### config.mk
export PLATFORM = ihp-sg13g2
export DESIGN_NAME = div_ratio_ctrl
export DESIGN_NICKNAME = d
export VERILOG_FILES = /design/src/rtl/div_ratio_ctrl.sv
export SDC_FILE = /design/constraint.sdc
export NUM_CORES = 1
export LEC_CHECK = 0
export ABC_AREA = 1
export BUFFER_PORTS_ARGS = -buffer_cell sg13g2_buf_4
export CORE_MARGIN = 20
export CORE_UTILIZATION = 30
export DETAILED_ROUTE_END_ITERATION = 7
export SYNTH_ARGS = -nofsm -noshare
export SYNTH_HDL_FRONTEND = slang
export SYNTH_SLANG_ARGS = --single-unit
### constraint.sdc
create_clock -name clk -period 1.7 [get_ports clk]
set_clock_uncertainty 0.05 [all_clocks]
set_input_delay 0.34 -clock clk [delete_from_list [all_inputs] [get_ports clk]]
set_output_delay 0.34 -clock clk [all_outputs]
set_load 0.01 [all_outputs]
### src/rtl/div_ratio_ctrl.sv
// div_ratio_ctrl: programmable clock divider with a glitch-free ratio handshake.
//
// div_out is a registered 50% duty clock whose half-period is active_ratio clk cycles.
// New ratios are requested through a valid/ready handshake. A request made while the
// divider is running is held in a pending register. It takes effect only at the next
// falling toggle of div_out, so that whole phases are always produced.
//
// Ports:
//   clk          in   system clock, rising edge
//   resetn       in   asynchronous active-low reset
//   cfg_valid    in   configuration request strobe
//   cfg_ratio    in   requested half-period in clk cycles (0 = stop)
//   cfg_ready    out  request can be accepted this cycle
//   cfg_err      out  one-cycle pulse: ratio 0 requested while idle
//   div_out      out  divided clock (registered)
//   rise_pulse   out  one-cycle pulse on the first cycle div_out reads 1
//   busy         out  state is not IDLE
//   active_ratio out  half-period currently driving div_out
module div_ratio_ctrl #(
  parameter int unsigned HALF_W = 5
) (
  input  logic              clk,
  input  logic              resetn,
  input  logic              cfg_valid,
  input  logic [HALF_W-1:0] cfg_ratio,
  output logic              cfg_ready,
  output logic              cfg_err,
  output logic              div_out,
  output logic              rise_pulse,
  output logic              busy,
  output logic [HALF_W-1:0] active_ratio
);

  typedef enum logic [1:0] {StIdle, StRun, StDrain} state_e;

  localparam logic [HALF_W-1:0] One  = HALF_W'(1);
  localparam logic [HALF_W-1:0] Zero = '0;

  state_e            state_q, state_d;
  logic              div_q, div_d;
  logic              rise_q, rise_d;
  logic              err_q, err_d;
  logic [HALF_W-1:0] act_q, act_d;
  logic [HALF_W-1:0] cnt_q, cnt_d;
  logic [HALF_W-1:0] pend_q, pend_d;
  logic              accept;

  // Ready and busy decode straight from state so reset forces them without a clock.
  assign cfg_ready    = (state_q != StDrain);
  assign busy         = (state_q != StIdle);
  assign accept       = cfg_valid & cfg_ready;
  assign cfg_err      = err_q;
  assign div_out      = div_q;
  assign rise_pulse   = rise_q;
  assign active_ratio = act_q;

  always_comb begin
    state_d = state_q;
    div_d   = div_q;
    act_d   = act_q;
    cnt_d   = cnt_q;
    pend_d  = pend_q;
    err_d   = 1'b0;

    unique case (state_q)
      StIdle: begin
        div_d = 1'b0;
        if (accept) begin
          if (cfg_ratio == Zero) begin
            err_d = 1'b1;
          end else begin
            div_d   = 1'b1;
            act_d   = cfg_ratio;
            cnt_d   = cfg_ratio - One;
            state_d = StRun;
          end
        end
      end

      StRun, StDrain: begin
        // act_q is never 0 here, so the reload cannot underflow.
        if (cnt_q == Zero) begin
          div_d = ~div_q;
          cnt_d = act_q - One;
        end else begin
          cnt_d = cnt_q - One;
        end

        if (state_q == StRun && accept) begin
          pend_d  = cfg_ratio;
          state_d = StDrain;
        end

        // Switch on the first 1->0 toggle after acceptance; the new low phase uses
        // the pending ratio, so no phase is ever truncated.
        if (state_q == StDrain && cnt_q == Zero && div_q) begin
          div_d = 1'b0;
          if (pend_q != Zero) begin
            act_d   = pend_q;
            cnt_d   = pend_q - One;
            state_d = StRun;
          end else begin
            act_d   = Zero;
            cnt_d   = Zero;
            state_d = StIdle;
          end
        end
      end

      default: begin
        state_d = StIdle;
        div_d   = 1'b0;
      end
    endcase

    rise_d = div_d & ~div_q;
  end

  always_ff @(posedge clk or negedge resetn) begin
    if (!resetn) begin
      state_q <= StIdle;
      div_q   <= 1'b0;
      rise_q  <= 1'b0;
      err_q   <= 1'b0;
      act_q   <= '0;
      cnt_q   <= '0;
      pend_q  <= '0;
    end else begin
      state_q <= state_d;
      div_q   <= div_d;
      rise_q  <= rise_d;
      err_q   <= err_d;
      act_q   <= act_d;
      cnt_q   <= cnt_d;
      pend_q  <= pend_d;
    end
  end

endmodule

==> results.yml, run 1 <==
cts:
  insertion_delay_ps: 190
  cts.hold.buffers_added: 0
  cts_resized: 0
  cts_made_buffers: 5
  cts.sinks: 20
  cts_buffer_depth: 2
  postCtsSetupBuffers: 0
  cts_tree: "built"
  cts-root-buf: "buf_4"
  htreeDepth: 2
  clkSlewWorstSetupHoldPaths_ps: 40
job:
  maxCapViolCount: 0
drt:
  vias: 1096
  drt_iter0_markers: 62
  dr.pass1.iters: 4
  drc: 0
  viasPerCell: 5.861
  routed_wl_um: 4065
  ant_nets: 0
  wl_per_cell_um: 21.74
yosys:
  synth_comb_area_leader: "simple AND/OR/NAND/NOR gates"
  synth_area_leaders: "dfrbpq_1, nand2_1, o21ai_1"
  avgSynthCellArea_sq_um: 13.35
  syn-num-nets: 169
  synthXorXnorAreaFrac_pct: 3.376
  yosys.area_share.simple_pct: 29.62
  synthCells: 161
  synth_compound_area_share_pct: 14.59
  synth_top_area_share_pct: 45.57
  yosysTopAreaCell: "dfrbpq_1"
  synth_cell_type_count: 21
  synth-warning-count: 1
  synth.mux.area_fraction_pct: 0
  syn_area_sq_um: 2150
  yosysSeqAreaShare_pct: 45.57
  ys_seq_elements: 20
setup_path:
  crit_fanout: 7
  cp_slowest_stage_delay_ps: 190
  crit_path_end_kind: "flop"
  crit_slowest_cell: "dfrbpq_1"
  critPathLaunchType: "flop"
  critPathKind: "reg -> reg"
  path_cells: "inv_1, nor2_1, nor2_2, buf_1, buf_1, nand2_1, o21ai_1, nand2_1, a22oi_1"
  required_ps: 1710
  crit_arrival_ps: 1290
final_layout:
  stdcell_area_sq_um: 2498
  drive_above_1_share_pct: 18.18
  fin_cells: 187
  nFillCells: 462
  nets: 197
  antenna_cells: 0
  syn2layout_area_growth_pct: 16.20
  utilization_pct: 37.26
sta:
  timing.fmax_ghz: 0.7845
  worstMarginPinSlew_ps: 238.8
  finalHoldViolations: 0
  setup_violations: 0
  slew_headroom_pct: 90.48
  fanout_violations: 0
  timing.hold.ws_ps: 260.3
  tns_ps: 0
  slew_viol_final: 0
  post-route-period-util_pct: 74.98
  setup_ws_ps: 425.3
  min_period_ps: 1275
  rsz0062_at_grt: "no"
place:
  place_area_sq_um: 2426
  port_buffers: 17
  place_hpwl_um: 3248
  pre_cts_ws_ps: 294.8
  gp_congestion: 0.4717
  dp_cells: 182
die:
  rows: 21
  die_area_sq_um: 15540
  die_h_um: 124.7
  io_pins: 18
  die_w_um: 124.7
  core-area_sq_um: 6706
  start_util_pct: 32.06
  n_tap_cell: 0
power:
  p_total_mw: 2.113
  powerDensity_nw_per_um2: 845.9
  power.leakage_nw: 268.9
  vdd_drop_max_uv: 3870
global_route:
  grtUsageTotal_pct: 3.812
  grt-ovfl-total: 0
  grt_pass1_vias: 1165
  antenna_found_initial: 0
  grt_max_degree: 9
  grt_pass1_wl_um: 6602
status:
  run_status: "finished, final reports clean"
min_path:
  hp-class: "reg -> reg"
-- flip-flops by register name, indices dropped and copies added, names as in the netlist --
register / count
active_ratio: 5
cfg_err: 1
cnt_q: 5
div_out: 1
pend_q: 5
rise_pulse: 1
state_q: 2
-- critical path: cells and delay by family, from the launching register on --
family / cells / cell delay (ps)
and+or+nand+nor: 4 / 360
DFF: 1 / 190
buffers and inverters: 3 / 390
AOI/OAI and AO/OA: 2 / 150
-- cells in the final DEF, fill, tap and decap left out --
cell type and instances:
nand2b_1 2, buf_1 6, xnor2_1 3, dfrbpq_1 20, and2_1 1, buf_4 22, a22oi_1 3, nor3_2 1
nor2_2 7, o21ai_1 19, nand2_2 3, nor2_1 19, inv_1 23, a21oi_1 12, xor2_1 2, nand4_1 1
nand3b_1 1, and3_1 1, nand3_1 8, nor3_1 3, inv_2 1, nand2_1 29
-- layout make-up --
| type | instances | area (sq um) | area share (%) |
|---|---|---|---|
| sequential | 20 | 979.8 | 39.22 |
| multi-input combinational | 115 | 1023 | 40.96 |
| clock buffer | 5 | 72.58 | 2.905 |
| inverter | 24 | 132.5 | 5.301 |
| timing repair buffer | 23 | 290.3 | 11.62 |
-- synth_stat cells --
library cell,n
and2_1,1
inv_1,23
buf_1,2
dfrbpq_1,20
o21ai_1,19
nand2b_1,2
inv_2,1
a22oi_1,3
nor3_2,1
nor2_2,7
nand3b_1,1
nor3_1,3
nor2_1,19
nand2_2,3
xnor2_1,3
xor2_1,2
nand4_1,1
and3_1,1
nand2_1,29
a21oi_1,12
nand3_1,8
-- cell families (layout without fill, tap and decap cells) --
logic type / count (synthesis) / after routing
and+or+nand+nor: 76 / 76
AOI/OAI and AO/OA: 34 / 34
buffers and inverters: 26 / 52
DFF: 20 / 20
xor gates and xnor gates: 5 / 5
-- path summary, 6_finish.rpt --
path | from | endpoint | slack [ps] | depth (start not counted)
setup / recovery | state_q[0] | cnt_q[0] | 430 | 9
hold / removal | div_out | rise_pulse | 260 | 1
setup reg to reg | state_q[0] | cnt_q[0] | 430 | 9
hold reg to reg | div_out | rise_pulse | 260 | 1
max in group asynchronous | resetn | cnt_q[4] | 1010 | 2
min in group asynchronous | resetn | pend_q[2] | 300 | 1
-- layer usage --
| layer | vias to the layer above | GRT usage [%] | wire (um) |
|---|---|---|---|
| Metal5 | - | 0 | 14 |
| Metal4 | 2 | 0 | 73 |
| Metal3 | 14 | 6.351 | 1862 |
| Metal1 | 588 | - | - |
| Metal2 | 492 | 9.241 | 2114 |
-- where the power goes --
part | total (mW) | switching, mW | internal [mW]
logic | 0.858 | 0.513 | 0.346
registers | 1.04 | 0.103 | 0.937
clock network | 0.214 | 0.106 | 0.108
total | 2.11 | 0.722 | 1.39
Note: power is estimated with default switching activity, not from simulation.
==> run 2, diff against run 1 <==
clock period = 1.32 ns   (was 1.7 ns; I/O delays follow)
==> run 2 against run 1 <==
Effect of this change:
- hold slack lost 79 ps
- clock power increased by 28%
- core utilization increased by 0.76 points
- routed wire length fell by 3.9%
- power rose by 29%
- design area is 2.0% higher
- critical path depth decreased by 2
- flip-flop and latch count unchanged
- global-route usage shrank 0.098 points
- sequential power is 28% higher
- combinational power up 31%
- sequential share of layout area fell by 0.78 points
- critical endpoint is now state_q[1]
==> results.yml, run 2 (synthesis results as in run 1) <==
die:
  n_tap_cell: 0
  start_util_pct: 32.06
  rows: 21
  die_area_sq_um: 15540
  io_pins: 18
  die_w_um: 124.7
  core-area_sq_um: 6706
  die_h_um: 124.7
final_layout:
  drive_above_1_share_pct: 18.13
  syn2layout_area_growth_pct: 18.57
  antenna_cells: 0
  fin_cells: 193
  nFillCells: 450
  final_cell_mix: "nand2_1, inv_1, buf_4, dfrbpq_1"
  layout_commonest_cell: "nand2_1"
  nets: 203
  seq_area_sq_um: 979.8
  multi_input_area_sq_um: 1023
drt:
  dr.pass1.iters: 4
  vias: 1094
  wl_per_cell_um: 20.23
  ant_nets: 0
  drt_iter0_markers: 57
  drc: 0
  viasPerCell: 5.668
  routed_wl_um: 3905
cts:
  clkSlewWorstSetupHoldPaths_ps: 40
  cts_buffer_depth: 2
  insertion_delay_ps: 190
  cts-root-buf: "buf_4"
  htreeDepth: 2
  cts_made_buffers: 5
  cts.sinks: 20
  cts_resized: 0
  cts_tree: "built"
global_route:
  grtUsageTotal_pct: 3.714
  grt-ovfl-total: 0
  grt_pass1_vias: 1145
  grt_max_degree: 9
  antenna_found_initial: 0
  grt_pass1_wl_um: 6393
power:
  vdd_drop_max_uv: 10060
  power.leakage_nw: 267.5
  powerDensity_nw_per_um2: 1071
sta:
  tns_ps: 0
  finalHoldViolations: 0
  min_period_ps: 1214
  slew_headroom_pct: 91.85
  slew_viol_final: 0
  worstMarginPinSlew_ps: 204.2
  post-route-period-util_pct: 92.00
  setup_violations: 0
  rsz0062_at_grt: "no"
  timing.fmax_ghz: 0.8235
  fanout_violations: 0
job:
  maxCapViolCount: 0
setup_path:
  crit_path_end_kind: "flop"
  crit_fanout: 6
  critPathLaunchType: "flop"
  required_ps: 1340
  critPathKind: "reg -> reg"
  crit_arrival_ps: 1230
status:
  run_status: "finished, final reports clean"
place:
  port_buffers: 17
  gp_congestion: 0.4712
  dp_cells: 186
  place_hpwl_um: 3183
min_path:
  hp-class: "in -> reg"
-- run 2: cell count changes in the layout (fill, tap and decap cells not counted), sizes merged --
| cell | delta |
|---|---|
| buf | +6 |
-- run 2: path summary, 6_finish.rpt --
kind	to	slack, ps	startpoint	cells past startpoint
hold / removal	cfg_err	180	cfg_valid	3
setup / recovery	state_q[1]	110	cnt_q[1]	7
hold reg to reg	pend_q[2]	240	pend_q[2]	2
max in group asynchronous	active_ratio[1]	740	resetn	2
min in group asynchronous	cnt_q[0]	220	resetn	1
setup reg to reg	state_q[1]	110	cnt_q[1]	7
-- run 2: critical path: stages (launching register included) --
cell	delay, ps
dfrbpq_1	190
nor3_2	160
nand3_1	160
nor2_2	110
nor2_2	100
o21ai_1	170
buf_1	110
o21ai_1	50
-- run 2: layer usage --
metal,track usage [%],vias to the layer above,routed length [um]
Metal2,8.429,481,1952
Metal1,-,601,-
Metal5,0,-,0
Metal3,6.624,12,1905
Metal4,0,0,47
-- run 2: layout make-up --
type | count | share of cell area (%)
Clock buffer | 5 | 2.847
Multi-Input combinational cell | 115 | 40.14
Timing Repair Buffer | 29 | 13.38
Sequential cell | 20 | 38.43
Inverter | 24 | 5.196
-- run 2: power breakdown --
part	total (mW)	internal, mW	switching (mW)
clock network	0.274	0.139	0.134
registers	1.33	1.21	0.127
logic	1.12	0.460	0.662
total	2.73	1.81	0.923
-- run 2: timing repair --
| action | 4_1_cts | 5_1_grt |
|---|---|---|
| hold endpoints to repair | 0 | 0 |
| setup buffers | 0 | 2 |
| hold buffers | 0 | 0 |
| endpoints found under the setup margin | 0 | 3 |
-- run 2: per-stage QoR --
| stage | utilization, % | setup slack, ps | hold slack (ps) | power, mW | instance area [sq um] |
|---|---|---|---|---|---|
| after floorplan | - | 239.0 | 217.9 | 2.055 | 2150 |
| after global placement | 36.72 | 56.19 | 229.6 | 2.462 | 2462 |
| after detailed placement | 36.72 | 56.86 | 233.5 | 2.459 | 2462 |
| after CTS | 37.80 | 92.29 | 174.5 | 2.740 | 2535 |
| after global routing | 38.01 | 8.877 | 182.3 | 2.935 | 2549 |
| final | 38.01 | 105.7 | 181.5 | 2.729 | 2549 |
==> run 3, diff against run 2 <==
CAP_MARGIN = 20   (was unset)
SETUP_SLACK_MARGIN = 0.4   (was unset)
==> run 3 against run 2 <==
Effect of this change:
- first-iteration DRC count grew 3.5%
- routed wire length rose by 7.7%
- non-clock buffer count is 18 higher
- maximum frequency grew 6.7%
- clock power grew 9.9%
- flip-flop and latch count unchanged
- die area unchanged
- design area increased by 10%
- global-route usage up 0.24 points
==> results.yml, run 3 (synthesis results as in run 1) <==
status:
  run_status: "finished, final reports clean"
power:
  vdd_drop_max_uv: 8618
  power.leakage_nw: 255.6
  powerDensity_nw_per_um2: 1068
cts:
  cts_buffer_depth: 2
  cts.hold.buffers_added: 0
  cts-root-buf: "buf_4"
  cts_made_buffers: 5
  clkSlewWorstSetupHoldPaths_ps: 40
  cts.sinks: 20
  cts_tree: "built"
  insertion_delay_ps: 190
  htreeDepth: 2
final_layout:
  layout_commonest_cell: "buf_1"
  antenna_cells: 0
  syn2layout_area_growth_pct: 30.80
  utilization_pct: 41.94
  drive_above_1_share_pct: 32.24
  final_cell_mix: "buf_1, buf_4, nand2_1, o21ai_1, inv_1"
  fin_cells: 214
  nets: 221
global_route:
  grt_max_degree: 9
  grt-ovfl-total: 0
  grt_pass1_vias: 1234
  grtUsageTotal_pct: 3.955
  grt_pass1_wl_um: 6811
  antenna_found_initial: 0
setup_path:
  critPathKind: "reg -> reg"
  r2r-start: "cnt_q[3]"
  crit_path_end_kind: "flop"
  crit_fanout: 5
  crit_top_cell: "nand2_1"
  path_cells: "nor3_2, buf_2, nand3_1, nand2_2, nor2_2, xor2_1, o21ai_1, nand2_1, nand2_1"
  critPathLaunchType: "flop"
  crit_slowest_cell: "dfrbpq_2"
  startpoint: "cnt_q[3]"
  crit_arrival_ps: 1160
  required_ps: 1350
  cp_slowest_stage_delay_ps: 200
job:
  maxCapViolCount: 0
sta:
  post-route-period-util_pct: 86.25
  fanout_violations: 0
  worstMarginPinSlew_ps: 211.2
  setup_violations: 0
  rsz0062_at_grt: "yes"
  setup_ws_ps: 181.5
  slew_headroom_pct: 91.58
  slew_viol_final: 0
  tns_ps: 0
  min_period_ps: 1139
  finalHoldViolations: 0
  timing.fmax_ghz: 0.8783
drt:
  vias: 1197
  viasPerCell: 5.593
  routed_wl_um: 4205
  drc: 0
  wl_per_cell_um: 19.65
  dr.pass1.iters: 4
  drt_iter0_markers: 59
  ant_nets: 0
place:
  port_buffers: 17
  dp_cells: 184
  place_hpwl_um: 3226
  gp_congestion: 0.4778
  pre_cts_ws_ps: 42.96
die:
  io_pins: 18
  die_area_sq_um: 15540
  core-area_sq_um: 6706
  n_tap_cell: 0
  start_util_pct: 32.06
  die_w_um: 124.7
  die_h_um: 124.7
  rows: 21
min_path:
  hp-class: "in -> reg"
  hold_start: "cfg_valid"
## run 3: changes by cell type in the layout (fill, tap and decap cells not counted), sizes merged
cell	before	now
buf	34	55
## run 3: worst paths after layout
path                              endpoint  slack, ps  cells past startpoint
setup / recovery                  cnt_q[2]        180                      9
hold / removal                     cfg_err        190                      3
hold reg to reg                 rise_pulse        260                      1
setup reg to reg                  cnt_q[2]        180                      9
max in group asynchronous  active_ratio[2]        710                      2
min in group asynchronous        pend_q[1]        240                      1
## run 3: per-stage QoR
step | instance area (sq um) | hold slack (ps) | power, mW
global route | 2812 | 193.7 | 3.234
finish | 2812 | 189.5 | 3.004
CTS | 2687 | 182.7 | 2.900
detailed placement | 2475 | 251.3 | 2.491
global placement | 2475 | 231.1 | 2.486
floorplan | 2177 | 217.9 | 2.079
## run 3: power by group
part,internal (mW),switching [mW],total (mW)
clock,0.165,0.136,0.301
combinational,0.593,0.751,1.34
sequential,1.22,0.138,1.36
total,1.98,1.02,3.00
## run 3: cell type report
type,count,area (sq um)
Multi-Input combinational cell,115,1096
Sequential cell,20,988.8
Clock buffer,8,94.35
Fill cell,441,3894
Timing Repair Buffer,47,488.1
Inverter,24,145.2
## run 3: worst max-delay path: cells and delay by family (launching register included)
| family | cells | cell delay [ps] |
|---|---|---|
| buf+inv | 1 | 110 |
| flops | 1 | 200 |
| simple gates | 6 | 470 |
| xor+xnor | 1 | 110 |
| compound gates | 1 | 90 |
## run 3: timing repair
item                                    CTS  global route
pin swaps                                11            17
endpoints found under the setup margin   19            20
resized for setup                        14            14
setup buffers                            11            11
## run 3: layer usage
metal	vias up	part of all wire [%]	track usage, %	wire length [um]
Metal5	-	0	0	0
Metal4	0	3.6	0	150
Metal3	28	48	7.079	2018
Metal2	528	48	8.940	2036
Metal1	641	-	-	-
